### src/rtl/hsadc_packetizer_if.sv
// Streaming handshake bundle shared by the sample input and byte output.
// The width parameter sizes tdata for each side.
interface hsadc_packetizer_if #(
  parameter int W = 8
);
  logic [W-1:0] tdata;
  logic         tvalid;
  logic         tready;
  logic         tlast;

  modport master (
    output tdata,
    output tvalid,
    output tlast,
    input  tready
  );

  modport slave (
    input  tdata,
    input  tvalid,
    input  tlast,
    output tready
  );
endinterface

### src/rtl/hsadc_packetizer.sv
// Packs 16-bit dual-channel ADC samples into framed byte packets:
// sync, sequence, sample bytes, XOR checksum (with tlast).
module hsadc_packetizer #(
  parameter int unsigned SAMPLES_PER_PACKET = 64,
  parameter logic [7:0]  SYNC_BYTE          = 8'hA5
) (
  input  logic                clk,
  input  logic                reset,
  hsadc_packetizer_if.slave   s_axis,
  hsadc_packetizer_if.master  m_axis,
  output logic [31:0]         packets_sent
);

  typedef enum logic [2:0] {
    IDLE,
    SYNC,
    SEQ,
    SAMPLE_HI,
    SAMPLE_LO,
    CHECKSUM
  } state_t;

  localparam logic [7:0] LAST_SAMPLE = 8'(SAMPLES_PER_PACKET);

  state_t     state;
  state_t     nxt;
  logic [7:0] dat_q;
  logic       vld_q;
  logic       lst_q;
  logic [7:0] seq;
  logic [7:0] csum;
  logic [7:0] lo_q;
  logic [7:0] cnt;
  logic       free;
  logic       hs;
  logic       ld;
  logic       ld_last;
  logic [7:0] ld_byte;
  logic       done;

  assign free = !vld_q || m_axis.tready;
  assign s_axis.tready = !reset && (state == SAMPLE_HI) && free;
  assign hs = s_axis.tvalid && s_axis.tready;
  // Checksum byte accepted downstream closes the packet.
  assign done = vld_q && lst_q && m_axis.tready;

  assign m_axis.tdata  = dat_q;
  assign m_axis.tvalid = vld_q;
  assign m_axis.tlast  = lst_q;

  always_comb begin
    nxt     = state;
    ld      = 1'b0;
    ld_last = 1'b0;
    ld_byte = dat_q;
    unique case (state)
      IDLE: begin
        if (s_axis.tvalid && free) begin
          ld      = 1'b1;
          ld_byte = SYNC_BYTE;
          nxt     = SYNC;
        end
      end
      SYNC: begin
        if (free) begin
          ld      = 1'b1;
          ld_byte = seq;
          nxt     = SEQ;
        end
      end
      SEQ: begin
        if (free) nxt = SAMPLE_HI;
      end
      SAMPLE_HI: begin
        if (hs) begin
          ld      = 1'b1;
          ld_byte = s_axis.tdata[15:8];
          nxt     = SAMPLE_LO;
        end
      end
      SAMPLE_LO: begin
        if (free) begin
          ld      = 1'b1;
          ld_byte = lo_q;
          nxt     = (cnt == LAST_SAMPLE) ? CHECKSUM : SAMPLE_HI;
        end
      end
      CHECKSUM: begin
        if (free) begin
          ld      = 1'b1;
          ld_last = 1'b1;
          ld_byte = csum;
          nxt     = IDLE;
        end
      end
      default: nxt = IDLE;
    endcase
  end

  always_ff @(posedge clk) begin
    if (reset) begin
      state        <= IDLE;
      dat_q        <= '0;
      vld_q        <= 1'b0;
      lst_q        <= 1'b0;
      seq          <= '0;
      csum         <= '0;
      lo_q         <= '0;
      cnt          <= '0;
      packets_sent <= '0;
    end else begin
      state <= nxt;
      if (ld) begin
        dat_q <= ld_byte;
        vld_q <= 1'b1;
        lst_q <= ld_last;
      end else if (m_axis.tready) begin
        vld_q <= 1'b0;
        lst_q <= 1'b0;
      end
      if (ld && state == IDLE) begin
        csum <= SYNC_BYTE;
        cnt  <= '0;
      end else if (ld && !ld_last) begin
        csum <= csum ^ ld_byte;
      end
      if (hs) begin
        lo_q <= s_axis.tdata[7:0];
        cnt  <= cnt + 8'd1;
      end
      if (done) begin
        seq          <= seq + 8'd1;
        packets_sent <= packets_sent + 32'd1;
      end
    end
  end

endmodule

### src/flat_wrapper.sv
// flat-port wrapper written by rule: the top's interface ports become plain ports
module hsadc_packetizer_flat 
#(
  parameter int unsigned SAMPLES_PER_PACKET = 64,
  parameter logic [7:0]  SYNC_BYTE          = 8'hA5
)
  (clk, reset, packets_sent, s_axis_tdata, s_axis_tvalid, s_axis_tlast, s_axis_tready, m_axis_tdata, m_axis_tvalid, m_axis_tlast, m_axis_tready);
  hsadc_packetizer_if #(.W(16)) s_axis_i ();
  hsadc_packetizer_if #(.W(8)) m_axis_i ();
  input  logic clk;
  input  logic reset;
  output logic [31:0] packets_sent;
  input wire logic [$bits(s_axis_i.tdata)-1:0] s_axis_tdata;
  input wire logic [$bits(s_axis_i.tvalid)-1:0] s_axis_tvalid;
  input wire logic [$bits(s_axis_i.tlast)-1:0] s_axis_tlast;
  output wire logic [$bits(s_axis_i.tready)-1:0] s_axis_tready;
  output wire logic [$bits(m_axis_i.tdata)-1:0] m_axis_tdata;
  output wire logic [$bits(m_axis_i.tvalid)-1:0] m_axis_tvalid;
  output wire logic [$bits(m_axis_i.tlast)-1:0] m_axis_tlast;
  input wire logic [$bits(m_axis_i.tready)-1:0] m_axis_tready;
  assign s_axis_i.tdata = s_axis_tdata;
  assign s_axis_i.tvalid = s_axis_tvalid;
  assign s_axis_i.tlast = s_axis_tlast;
  assign s_axis_tready = s_axis_i.tready;
  assign m_axis_tdata = m_axis_i.tdata;
  assign m_axis_tvalid = m_axis_i.tvalid;
  assign m_axis_tlast = m_axis_i.tlast;
  assign m_axis_i.tready = m_axis_tready;
  hsadc_packetizer #(.SAMPLES_PER_PACKET(SAMPLES_PER_PACKET), .SYNC_BYTE(SYNC_BYTE)) u_core (.clk(clk), .reset(reset), .s_axis(s_axis_i), .m_axis(m_axis_i), .packets_sent(packets_sent));
endmodule
### config.mk
export PLATFORM = ihp-sg13g2
export DESIGN_NAME = hsadc_packetizer_flat
export DESIGN_NICKNAME = d
export VERILOG_FILES = /design/src/rtl/hsadc_packetizer_if.sv /design/src/rtl/hsadc_packetizer.sv /design/src/flat_wrapper.sv
export SDC_FILE = /design/constraint.sdc
export NUM_CORES = 1
export LEC_CHECK = 0
export BUFFER_PORTS_ARGS = -buffer_cell sg13g2_buf_2
export CORE_UTILIZATION = 45
export CTS_BUF_LIST = sg13g2_buf_16
export CTS_CLUSTER_DIAMETER = 200
export CTS_CLUSTER_SIZE = 6
export DETAILED_ROUTE_END_ITERATION = 10
export PLACE_DENSITY = 0.69
export SLEW_MARGIN = 20
export SYNTH_ARGS = -nofsm -noshare
export SYNTH_HDL_FRONTEND = slang
export SYNTH_SLANG_ARGS = --single-unit
### constraint.sdc
create_clock -name clk -period 1.5 [get_ports clk]
set_input_delay 0.225 -clock clk [delete_from_list [all_inputs] [get_ports clk]]
set_output_delay 0.225 -clock clk [all_outputs]
set_load 0.02 [all_outputs]
Yosys cells after proc, flatten, opt, wreduce, memory -nomap -nowiden
Cells that the tools add are included.
{"block": "totals", "output_inout_bits": 43, "regBits": 77}
{"block": "op_classes", "eq_ne": 12, "muxes": 26, "n_reduce_logical": 19, "n_bitwise": 1, "addsub": 3}
{"cell": "$mux 8", "n": 9}
{"cell": "$pmux 8 s5", "n": 1}
{"cell": "$add 32x1->32 const B", "n": 1}
{"cell": "$mux 3", "n": 7}
{"cell": "$pmux 3 s6", "n": 1}
{"cell": "$add 8x1->8 const B", "n": 2}
{"cell": "$ne 2x1->1 const B", "n": 6}
{"cell": "$eq 8x7->1 const B", "n": 1}
{"cell": "$logic_and 1x1->1", "n": 8}
{"cell": "$xor 8x8->8", "n": 1}
{"cell": "$mux 1", "n": 7}
{"cell": "$eq 3x2->1 const B", "n": 2}
{"cell": "$eq 3x3->1 const B", "n": 2}
{"cell": "$reduce_and 6->1", "n": 1}
{"cell": "$reduce_bool 2->1", "n": 3}
{"cell": "$eq 3x1->1 const B", "n": 1}
{"cell": "$logic_not 1->1", "n": 3}
{"cell": "$logic_not 3->1", "n": 1}
{"cell": "$pmux 1 s3", "n": 1}
{"cell": "$reduce_or 3->1", "n": 1}
{"cell": "$reduce_or 2->1", "n": 1}
{"cell": "$logic_or 1x1->1", "n": 1}

Logic depth before layout (Yosys ltp)
Gate-level depths: netlist of the first run.
{"block": "depth", "word_depth": 9, "ltp_mapped": 9, "depth_no_buf": 6}

Worst setup path after synthesis of the first run
No wires, ideal clock.
{"block": "synth_path", "path_kind": "register to register", "from": "reg u_core.vld_q (netlist: u_core.m_axis.tvalid)", "to": "reg u_core.packets_sent[31]", "setup_time_ns": 0.117, "synth_period_minus_slack_ns": 1.506, "required_time_ns": 1.383, "stages_incl_launch_ff": 9, "n_path_buf": 2, "setup_slack_ns": -0.006, "t_arrival_ns": 1.389, "cell_sequence": "dfrbpq_1 and3_1 buf_8 nand4_1 buf_4 nor4_2 nand4_1 or4_1 nand2_1"}
{"block": "synth_between", "elab_chain_cells": 2}
{"item": "start, declared", "line_no": "hsadc_packetizer.sv:28", "rtl": "logic vld_q;"}
{"item": "start signal, assigned", "line_no": "hsadc_packetizer.sv:104", "rtl": "vld_q <= 1'b0;"}
{"item": "start signal, assigned", "line_no": "hsadc_packetizer.sv:115", "rtl": "vld_q <= 1'b1;"}
{"item": "start signal, assigned", "line_no": "hsadc_packetizer.sv:118", "rtl": "vld_q <= 1'b0;"}
{"item": "$logic_and 1x1->1 (2 in series)", "line_no": "hsadc_packetizer.sv:45", "rtl": "assign done = vld_q && lst_q && m_axis.tready;"}
{"item": "end signal, assigned", "line_no": "hsadc_packetizer.sv:133", "rtl": "packets_sent <= packets_sent + 32'd1;"}
{"item": "end, declared", "line_no": "hsadc_packetizer.sv:11", "rtl": "output logic [31:0] packets_sent"}
Every way passes these cells.
A chain may end at the register's enable or synchronous reset.

Final worst setup path of the first run
{"block": "layout_path", "from": "reg u_core.packets_sent[0]", "to": "reg u_core.packets_sent[31]"}
{"block": "layout_between", "elab_chain_cells": 1}
{"item": "$add 32x1->32", "line_no": "hsadc_packetizer.sv:133"}
Every way passes these cells.

==> results of run 1 <==
==> critical path, delay by kind of cell, from the launching register on <==
kind          cells  cell delay, ps
flops             1             220
simple gates      6            1060
==> routing by layer <==
layer   global-route usage  vias to the layer above
Metal1                   -                     1758
Metal2               0.184                     1343
Metal3               0.102                       45
Metal4                   0                        0
Metal5                   0                        -
==> synth_stat cells, drive strengths merged (3+ instances only) <==
| cell | number | area (sq um) |
|---|---|---|
| nand2 | 42 | 305 |
| nor4 | 3 | 43.5 |
| inv | 8 | 43.5 |
| and2 | 9 | 81.6 |
| a221oi | 7 | 102 |
| a21o | 4 | 50.8 |
| a22oi | 6 | 65.1 |
| o21ai | 29 | 263 |
| nand4 | 10 | 109 |
| nand3 | 23 | 209 |
| and3 | 7 | 88.9 |
| buf | 20 | 171 |
| nand2b | 3 | 27.2 |
| xnor2 | 21 | 305 |
| a21oi | 25 | 227 |
| dfrbpq | 77 | 3770 |
| nor3 | 3 | 27.2 |
| and4 | 3 | 43.5 |
| nor2 | 67 | 486 |
| mux2 | 8 | 145 |
| xor2 | 28 | 406 |
| nor2b | 8 | 72.6 |
==> cells in the final DEF, fill, tap and decap left out, drive strengths merged <==
| master | count |
|---|---|
| a21oi | 25 |
| mux2 | 8 |
| and2 | 9 |
| a22oi | 6 |
| buf | 118 |
| nor2b | 8 |
| or4 | 1 |
| or2 | 1 |
| nand4 | 10 |
| a221oi | 7 |
| tiehi | 77 |
| nor3 | 3 |
| and3 | 7 |
| nand3b | 2 |
| nand3 | 23 |
| nand2b | 3 |
| xnor2 | 21 |
| nor4 | 3 |
| nand2 | 42 |
| and4 | 3 |
| xor2 | 28 |
| dfrbpq | 77 |
| inv | 11 |
| nor2 | 67 |
| a21o | 4 |
| o21ai | 29 |
==> sequential cells by signal (all words and copies together), names as in the netlist <==
signal                flops
u_core.packets_sent      32
u_core.csum               8
u_core.lo_q               8
u_core.m_axis.tvalid      1
u_core.seq                8
u_core.m_axis.tlast       1
u_core.cnt                8
u_core.m_axis.tdata       8
u_core.state              3
==> power by group through the flow <==
stage                     Combinational (mW)  Sequential (mW)  Clock, mW
after floorplan                        0.243             2.94          0
after global placement                 0.364             2.95          0
after detailed placement               0.373             2.95          0
after CTS                              0.376             2.92       2.34
after global routing                   0.425             2.93       2.44
final                                  0.381             2.93       2.30
==> final cells by class <==
type,count,area share
tie cells,77,0.0610
inverters,8,0.00475
clock buffers,17,0.0841
multi-input cells,310,0.342
flip-flops and latches,77,0.412
clock inverters,3,0.00178
repair buffers,101,0.0950
==> logic make-up (layout without fill, tap and decap cells) <==
| group | after synthesis | in the layout | share of synthesized area |
|---|---|---|---|
| and+or+nand+nor | 182 | 182 | 0.217 |
| DFF | 77 | 77 | 0.531 |
| AOI/OAI and AO/OA | 71 | 71 | 0.0996 |
| xor gates and xnor gates | 49 | 49 | 0.100 |
| buffers and inverters | 28 | 129 | 0.0302 |
| muxes | 8 | 8 | 0.0204 |
| other | 1 | 77 | 0.00102 |
==> timing repair <==
| item | 4_1_cts | 5_1_grt |
|---|---|---|
| hold endpoints to repair | 0 | 0 |
| setup buffers | 0 | 2 |
| resized for setup | 0 | 9 |
| endpoints found under the setup margin | 0 | 17 |
==> path summary, 6_finish.rpt <==
| kind | endpoint | depth (start not counted) |
|---|---|---|
| worst max-delay path | u_core.packets_sent[31]$_SDFFE_PP0P_ | 6 |
| worst min-delay path | u_core.lo_q[1]$_SDFFE_PP0P_ | 3 |
| worst max register to register | u_core.packets_sent[31]$_SDFFE_PP0P_ | 6 |
| worst min register to register | u_core.cnt[7]$_SDFFE_PP0P_ | 1 |
==> through the flow <==
step	total power, mW	util
finish	5.61	0.605
global route	5.80	0.605
CTS	5.65	0.602
detailed placement	3.32	0.550
global placement	3.31	0.550
floorplan	3.18	-
==> impl_table.tex, run 1 <==
\begin{tabular}{lr}
\hline
Metric & Value \\
\hline
\multicolumn{2}{l}{\textbf{Critical path}} \\
\quad Startpoint of the lowest-slack register-to-register path & u\_core.packets\_sent[0]\$\_SDFFE\_PP0P\_ \\
\quad Worst setup path startpoint & u\_core.packets\_sent[0]\$\_SDFFE\_PP0P\_ \\
\quad Worst setup path class & reg2reg \\
\quad Cell with the largest stage delay on the worst path & sg13g2\_nand4\_1 \\
\quad Series of cell instances along the critical path & and3\_1 -> nand4\_1 -> nor4\_2 -> nand4\_1 -> or4\_1 -> nand2\_1 \\
\quad Internal reg-to-reg setup slack & 110 ps \\
\quad Critical Path Start Type & flip-flop \\
\quad CP endpoint kind & flip-flop \\
\quad Cell seen most often among critical-path stages & sg13g2\_nand4\_1 \\
\quad Largest fanout on the critical path & 5 \\
\quad Delay of the slowest critical-path stage & 250 ps \\
\quad CP required & 1600 ps \\
\quad Signal arrival time at the worst endpoint & 1490 ps \\
\multicolumn{2}{l}{\textbf{Outcome}} \\
\quad Violations in the final reports & max-fanout violations \\
\quad Outcome & finished, violations left \\
\multicolumn{2}{l}{\textbf{Detailed routing}} \\
\quad Drt first pass iters & 5 \\
\quad Average routed wire per standard cell & 21.0 um \\
\quad Wire length after detailed routing & 12500 um \\
\quad Via count & 3146 \\
\quad Remaining antenna violation count & 0 \\
\quad Remaining design rule violation count & 0 \\
\quad Top routing layer used & Metal4 \\
\quad DR WL Metal4 & 228 um \\
\quad Detailed-route vias per instance & 5.31 \\
\quad Routed Metal2 length & 6840 um \\
\quad Metal3 routed wirelength & 5390 um \\
\quad DRC marker count from the first detailed-route iteration & 110 \\
\multicolumn{2}{l}{\textbf{Cells and area}} \\
\quad Final cell area excluding filler cells & 0.00916 sq mm \\
\quad Inserted Diodes & 0 \\
\quad Total number of nets in the final design & 613 \\
\quad Signed area change from the synthesized netlist to the final layout & 29.1\% \\
\quad Share of layout cells above drive strength 1 & 0.153 \\
\quad Fillers & 811 \\
\quad Area occupied by multi-input gates & 0.00313 sq mm \\
\quad Area taken by flip-flops and latches & 0.00377 sq mm \\
\quad Layout Cells excl Fill & 593 \\
\multicolumn{2}{l}{\textbf{Synthesis}} \\
\quad Number of synthesized register bits & 77 \\
\quad Number of warnings reported in the yosys synthesis log & 1 \\
\quad Dominant register cell in the synthesized netlist & sg13g2\_dfrbpq\_1 \\
\quad Average size of a mapped cell & 17.1 sq um \\
\quad Seq/Total Area, Yosys & 0.531 \\
\quad Netlist area before placement & 0.00710 sq mm \\
\quad Count of unique library cells instantiated by Yosys & 30 \\
\quad Cell count after synthesis & 416 \\
\multicolumn{2}{l}{\textbf{Clock network}} \\
\quad Buffer cell driving the clock tree root & sg13g2\_buf\_16 \\
\quad Worst-case clock buffer depth & 2 \\
\quad TritonCTS Buffers & 17 \\
\quad Number of clock sinks & 77 \\
\quad H-tree depth & 4 \\
\quad Clock transition at the register clock pins on the worst setup and hold paths after CTS & 20 ps \\
\quad Clock Latency Late Sink & 210 ps \\
\quad Clock tree from TritonCTS & built \\
\quad Number of buffers inserted by hold repair at cts & 0 \\
\multicolumn{2}{l}{\textbf{Placement}} \\
\quad Port Buf Inserts & 62 \\
\quad Post-place instance area & 0.00833 sq mm \\
\quad Worst Setup Slack post-DPL & -44.2 ps \\
\quad Placer congestion estimate & 0.507 \\
\quad Post-DP HPWL & 9620 um \\
\quad Cell total after placement & 571 \\
\multicolumn{2}{l}{\textbf{Power and ir drop}} \\
\quad Sw Share & 0.169 \\
\quad Portion of total power attributed to sequential cells & 0.522 \\
\quad Net switching power of the design & 0.947 mW \\
\quad Static leakage & 423 nW \\
\quad Cell area power density & 612 mW/mm\^{}2 \\
\quad Cell-internal power & 4.66 mW \\
\quad IR drop worst, VDD & 10.9 mV \\
\quad Clk network pwr share & 0.410 \\
\quad Share of total power in combinational logic & 0.068 \\
\multicolumn{2}{l}{\textbf{Global route}} \\
\quad Number of global-route vias before repair & 3177 \\
\quad Maximum number of pins on one net before global-route repair & 17 \\
\quad Final global-route overflow total & 0 \\
\quad Wire length of the first global-routing pass & 20300 um \\
\quad Gr usage total & 0.0691 \\
\quad Antenna violations before repair & 0 \\
\multicolumn{2}{l}{\textbf{STA}} \\
\quad Final setup skew & 5.58 ps \\
\quad RSZ-0062 raised after global routing & false \\
\quad Setup slack after layout & 108 ps \\
\quad Final cycle utilization of the critical path & 0.928 \\
\quad Total count of hold-check failures in the final report & 0 \\
\quad Post-layout min period & 1390 ps \\
\quad Tightest slew margin relative to the limit & 0.868 \\
\quad Fmax achieved & 719 MHz \\
\quad Transition time at the pin with the least slew margin & 331 ps \\
\quad Number of max-fanout violations in the final report & 1 \\
\quad Total count of max-transition violations in the final report & 0 \\
\quad Count of endpoints failing setup in the final report & 0 \\
\quad Hold Worst Slack & 173 ps \\
\quad Setup tns final & 0 ps \\
\multicolumn{2}{l}{\textbf{Hold path}} \\
\quad Hold Crit Start & s\_axis\_tdata[1] \\
\quad Class of the tightest hold or removal check & in2reg \\
\multicolumn{2}{l}{\textbf{Die}} \\
\quad Width of the chip & 161 um \\
\quad Tapcells inserted & 0 \\
\quad Die H & 161 um \\
\quad Std-Cell Rows & 32 \\
\quad Core ar. & 0.0152 sq mm \\
\quad I/O pins & 64 \\
\quad Effective utilization at floorplan & 0.469 \\
\quad Die area & 0.0258 sq mm \\
\multicolumn{2}{l}{\textbf{Flow run}} \\
\quad Max-cap violations & 0 \\
\hline
\end{tabular}
Note: power is estimated with default switching activity, not from simulation.
==> run 2, diff against run 1 <==
CORE_UTILIZATION = 51   (was 45)
PLACE_DENSITY = 0.77   (was 0.69)
==> impl_table.tex, run 2 (synthesized netlist as in run 1, its figures left out) <==
\begin{tabular}{lr}
\hline
Metric & Value \\
\hline
\multicolumn{2}{l}{\textbf{Detailed routing}} \\
\quad DRC marker count from the first detailed-route iteration & 191 (+74\%) \\
\quad DR WL Metal4 & 563 um (+150\%) \\
\quad Average routed wire per standard cell & 21.2 um (+0.90\%) \\
\quad Remaining design rule violation count & 0 (unchanged) \\
\quad Via count & 3201 (+1.7\%) \\
\quad Routed Metal2 length & 6770 um (-0.92\%) \\
\quad Detailed-route vias per instance & 5.41 (+1.9\%) \\
\quad Wire length after detailed routing & 12500 um (+0.73\%) \\
\quad Metal3 routed wirelength & 5210 um (-3.5\%) \\
\quad Drt first pass iters & 4 (-1) \\
\quad Remaining antenna violation count & 0 (unchanged) \\
\multicolumn{2}{l}{\textbf{Die}} \\
\quad Die H & 153 um (-4.7\%) \\
\quad Width of the chip & 153 um (-4.7\%) \\
\quad Std-Cell Rows & 30 (-6.3\%) \\
\quad Die area & 0.0234 sq mm (-9.3\%) \\
\quad Tapcells inserted & 0 (unchanged) \\
\quad Core ar. & 0.0133 sq mm (-12\%) \\
\quad Effective utilization at floorplan & 0.532 (+0.0639) \\
\quad I/O pins & 64 (unchanged) \\
\multicolumn{2}{l}{\textbf{Cells and area}} \\
\quad Inserted Diodes & 0 (unchanged) \\
\quad Area taken by flip-flops and latches & 0.00378 sq mm (+0.29\%) \\
\quad Max FFs per register & 32 (unchanged) \\
\quad Area occupied by multi-input gates & 0.00313 sq mm (unchanged) \\
\quad Signed area change from the synthesized netlist to the final layout & 29.0\% (about the same) \\
\quad Layout Cells excl Fill & 592 (-0.17\%) \\
\quad Most common cell after layout, fill and taps aside & sg13g2\_tiehi \\
\quad Share of layout cells above drive strength 1 & 0.160 (+0.00702) \\
\quad Final cell area excluding filler cells & 0.00916 sq mm (about the same) \\
\quad Top register by number of flip-flops & u\_core.packets\_sent \\
\quad Total number of nets in the final design & 612 (-0.16\%) \\
\quad Fillers & 621 (-23\%) \\
\quad Most frequent cells in the layout & 77 x sg13g2\_tiehi, 70 x sg13g2\_dfrbpq\_1, 66 x sg13g2\_nor2\_1 \\
\multicolumn{2}{l}{\textbf{STA}} \\
\quad Fmax achieved & 720 MHz (+0.16\%) \\
\quad Final cycle utilization of the critical path & 0.926 (-0.00152) \\
\quad Tightest slew margin relative to the limit & 0.857 (-0.0109) \\
\quad Transition time at the pin with the least slew margin & 359 ps (+27.4 ps) \\
\quad Setup slack after layout & 111 ps (+2.28 ps) \\
\quad Post-layout min period & 1390 ps (-2.28 ps) \\
\quad Setup tns final & 0 ps (unchanged) \\
\quad Total count of max-transition violations in the final report & 0 (unchanged) \\
\quad Count of endpoints failing setup in the final report & 0 (unchanged) \\
\quad Total count of hold-check failures in the final report & 0 (unchanged) \\
\quad RSZ-0062 raised after global routing & true \\
\quad Hold Worst Slack & 174 ps (+1.29 ps) \\
\quad Final setup skew & 8.31 ps (+2.73 ps) \\
\quad Number of max-fanout violations in the final report & 1 (unchanged) \\
\multicolumn{2}{l}{\textbf{Critical path}} \\
\quad Kind of cell adding the most delay to the critical path & buffers and inverters \\
\quad Largest fanout on the critical path & 8 (+3) \\
\quad Worst setup path class & reg2out \\
\quad CP bufs+invs & 4 (+4) \\
\quad CP required & 1270 ps (-330 ps) \\
\quad Series of cell instances along the critical path & buf\_4 -> inv\_1 -> buf\_1 -> nor2\_1 -> nand2\_1 -> nor2\_1 -> buf\_2 \\
\quad Startpoint of the lowest-slack register-to-register path & u\_core.state[1]\$\_SDFFE\_PP0P\_ \\
\quad Number of cells traversed by the worst register-to-register path & 7 (+1) \\
\quad Cell seen most often among critical-path stages & sg13g2\_nor2\_1 \\
\quad Critical Path Start Type & flip-flop \\
\quad Internal reg-to-reg setup slack & 110 ps (about the same) \\
\quad Instance count on the critical path & 7 (+1) \\
\quad CP endpoint kind & primary output \\
\quad Signal arrival time at the worst endpoint & 1160 ps (-330 ps) \\
\quad Cell with the largest stage delay on the worst path & sg13g2\_dfrbpq\_2 \\
\quad Delay of the slowest critical-path stage & 250 ps (about the same) \\
\quad Worst reg2reg path endpoint & u\_core.m\_axis.tdata[6]\$\_SDFFE\_PP0P\_ \\
\multicolumn{2}{l}{\textbf{Clock network}} \\
\quad Clock tree from TritonCTS & built \\
\quad Clock transition at the register clock pins on the worst setup and hold paths after CTS & 20 ps (about the same) \\
\quad Number of clock sinks & 77 (unchanged) \\
\quad Buffer cell driving the clock tree root & sg13g2\_buf\_16 \\
\quad H-tree depth & 4 (unchanged) \\
\quad TritonCTS Buffers & 17 (unchanged) \\
\quad Worst-case clock buffer depth & 2 (unchanged) \\
\quad Clock Latency Late Sink & 220 ps (about the same) \\
\quad Number of buffers inserted by hold repair at cts & 0 (unchanged) \\
\multicolumn{2}{l}{\textbf{Hold path}} \\
\quad Worst hold path cell count & 3 (unchanged) \\
\quad Worst hold path endpoint & u\_core.lo\_q[4]\$\_SDFFE\_PP0P\_ \\
\quad Hold Crit Start & s\_axis\_tdata[4] \\
\quad Class of the tightest hold or removal check & in2reg \\
\multicolumn{2}{l}{\textbf{Placement}} \\
\quad Port Buf Inserts & 62 (unchanged) \\
\quad Worst Setup Slack post-DPL & -27.5 ps (+16.8 ps) \\
\quad Cell total after placement & 571 (unchanged) \\
\quad Post-DP HPWL & 9530 um (-1.0\%) \\
\quad Placer congestion estimate & 0.508 (+0.22\%) \\
\quad Post-place instance area & 0.00831 sq mm (-0.22\%) \\
\multicolumn{2}{l}{\textbf{Global route}} \\
\quad Final global-route overflow total & 0 (unchanged) \\
\quad Metal2 layer usage reported by global route & 0.199 (+0.0152) \\
\quad Metal3 global-route usage & 0.110 (+0.00781) \\
\quad Number of global-route vias before repair & 3224 (+1.5\%) \\
\quad GRT Max-Usage Layer & Metal2 \\
\quad Antenna violations before repair & 0 (unchanged) \\
\quad Maximum number of pins on one net before global-route repair & 17 (unchanged) \\
\quad Wire length of the first global-routing pass & 20100 um (-1.3\%) \\
\quad Metal4 usage in global routing & 0 (unchanged) \\
\quad Gr usage total & 0.0745 (+0.00545) \\
\multicolumn{2}{l}{\textbf{Power and ir drop}} \\
\quad Cell area power density & 611 mW/mm\^{}2 (-0.17\%) \\
\quad IR drop worst, VDD & 15.3 mV (+41\%) \\
\quad Static leakage & 319 nW (-25\%) \\
\multicolumn{2}{l}{\textbf{Outcome}} \\
\quad Outcome & finished, violations left \\
\quad Violations in the final reports & max-fanout violations \\
\multicolumn{2}{l}{\textbf{Flow run}} \\
\quad Max-cap violations & 0 (unchanged) \\
\hline
\end{tabular}
-- run 2: repair_timing --
| item | CTS | global route |
|---|---|---|
| setup endpoints to repair | 1 | 18 |
| pin swaps | 0 | 6 |
| gates resized for setup | 1 | 14 |
| setup buffers | 0 | 1 |
-- run 2: worst max path at each step --
stage / from / endpoint
global route: u_core.state[1]$_SDFFE_PP0P_ / u_core.m_axis.tdata[3]$_SDFFE_PP0P_
finish: u_core.state[0]$_SDFFE_PP0P_ / s_axis_tready
CTS: u_core.state[0]$_SDFFE_PP0P_ / s_axis_tready
detailed placement: m_axis_tready / u_core.csum[7]$_SDFFE_PP0P_
global placement: m_axis_tready / u_core.cnt[3]$_SDFFE_PP0P_
floorplan: u_core.m_axis.tvalid$_SDFFE_PP0P_ / u_core.packets_sent[31]$_SDFFE_PP0P_
-- run 2: final cells by class --
cell class                      count  share of cell area
Multi-Input combinational cell    310               0.342
Sequential cell                    77               0.413
Tie cell                           77              0.0610
Clock inverter                      3             0.00178
Timing Repair Buffer              100              0.0929
Clock buffer                       17              0.0842
Inverter                            8             0.00476
-- run 2: report_power, final --
| group | switching [mW] | internal, mW | total (mW) |
|---|---|---|---|
| clock | 0.660 | 1.64 | 2.30 |
| sequential | 0.0430 | 2.88 | 2.93 |
| combinational | 0.235 | 0.138 | 0.372 |
-- run 2: metrics by stage --
stage / power [mW] / util
finish: 5.60 / 0.687
global route: 5.76 / 0.687
CTS: 5.62 / 0.682
detailed placement: 3.30 / 0.623
global placement: 3.29 / 0.623
floorplan: 3.18 / -
-- run 2: routing by layer --
metal   vias to the layer above  part of all wire
Metal3                       85              0.41
Metal5                        -           0.00032
Metal1                     1750                 -
Metal4                        2             0.045
Metal2                     1364              0.54
-- run 2: worst reg2reg max path: cells and delay by family (launching register included) --
| family | cells | stage delay, ps |
|---|---|---|
| AOI/OAI and AO/OA | 3 | 650 |
| and+or+nand+nor | 2 | 150 |
| DFF | 1 | 250 |
| buffers and inverters | 2 | 220 |
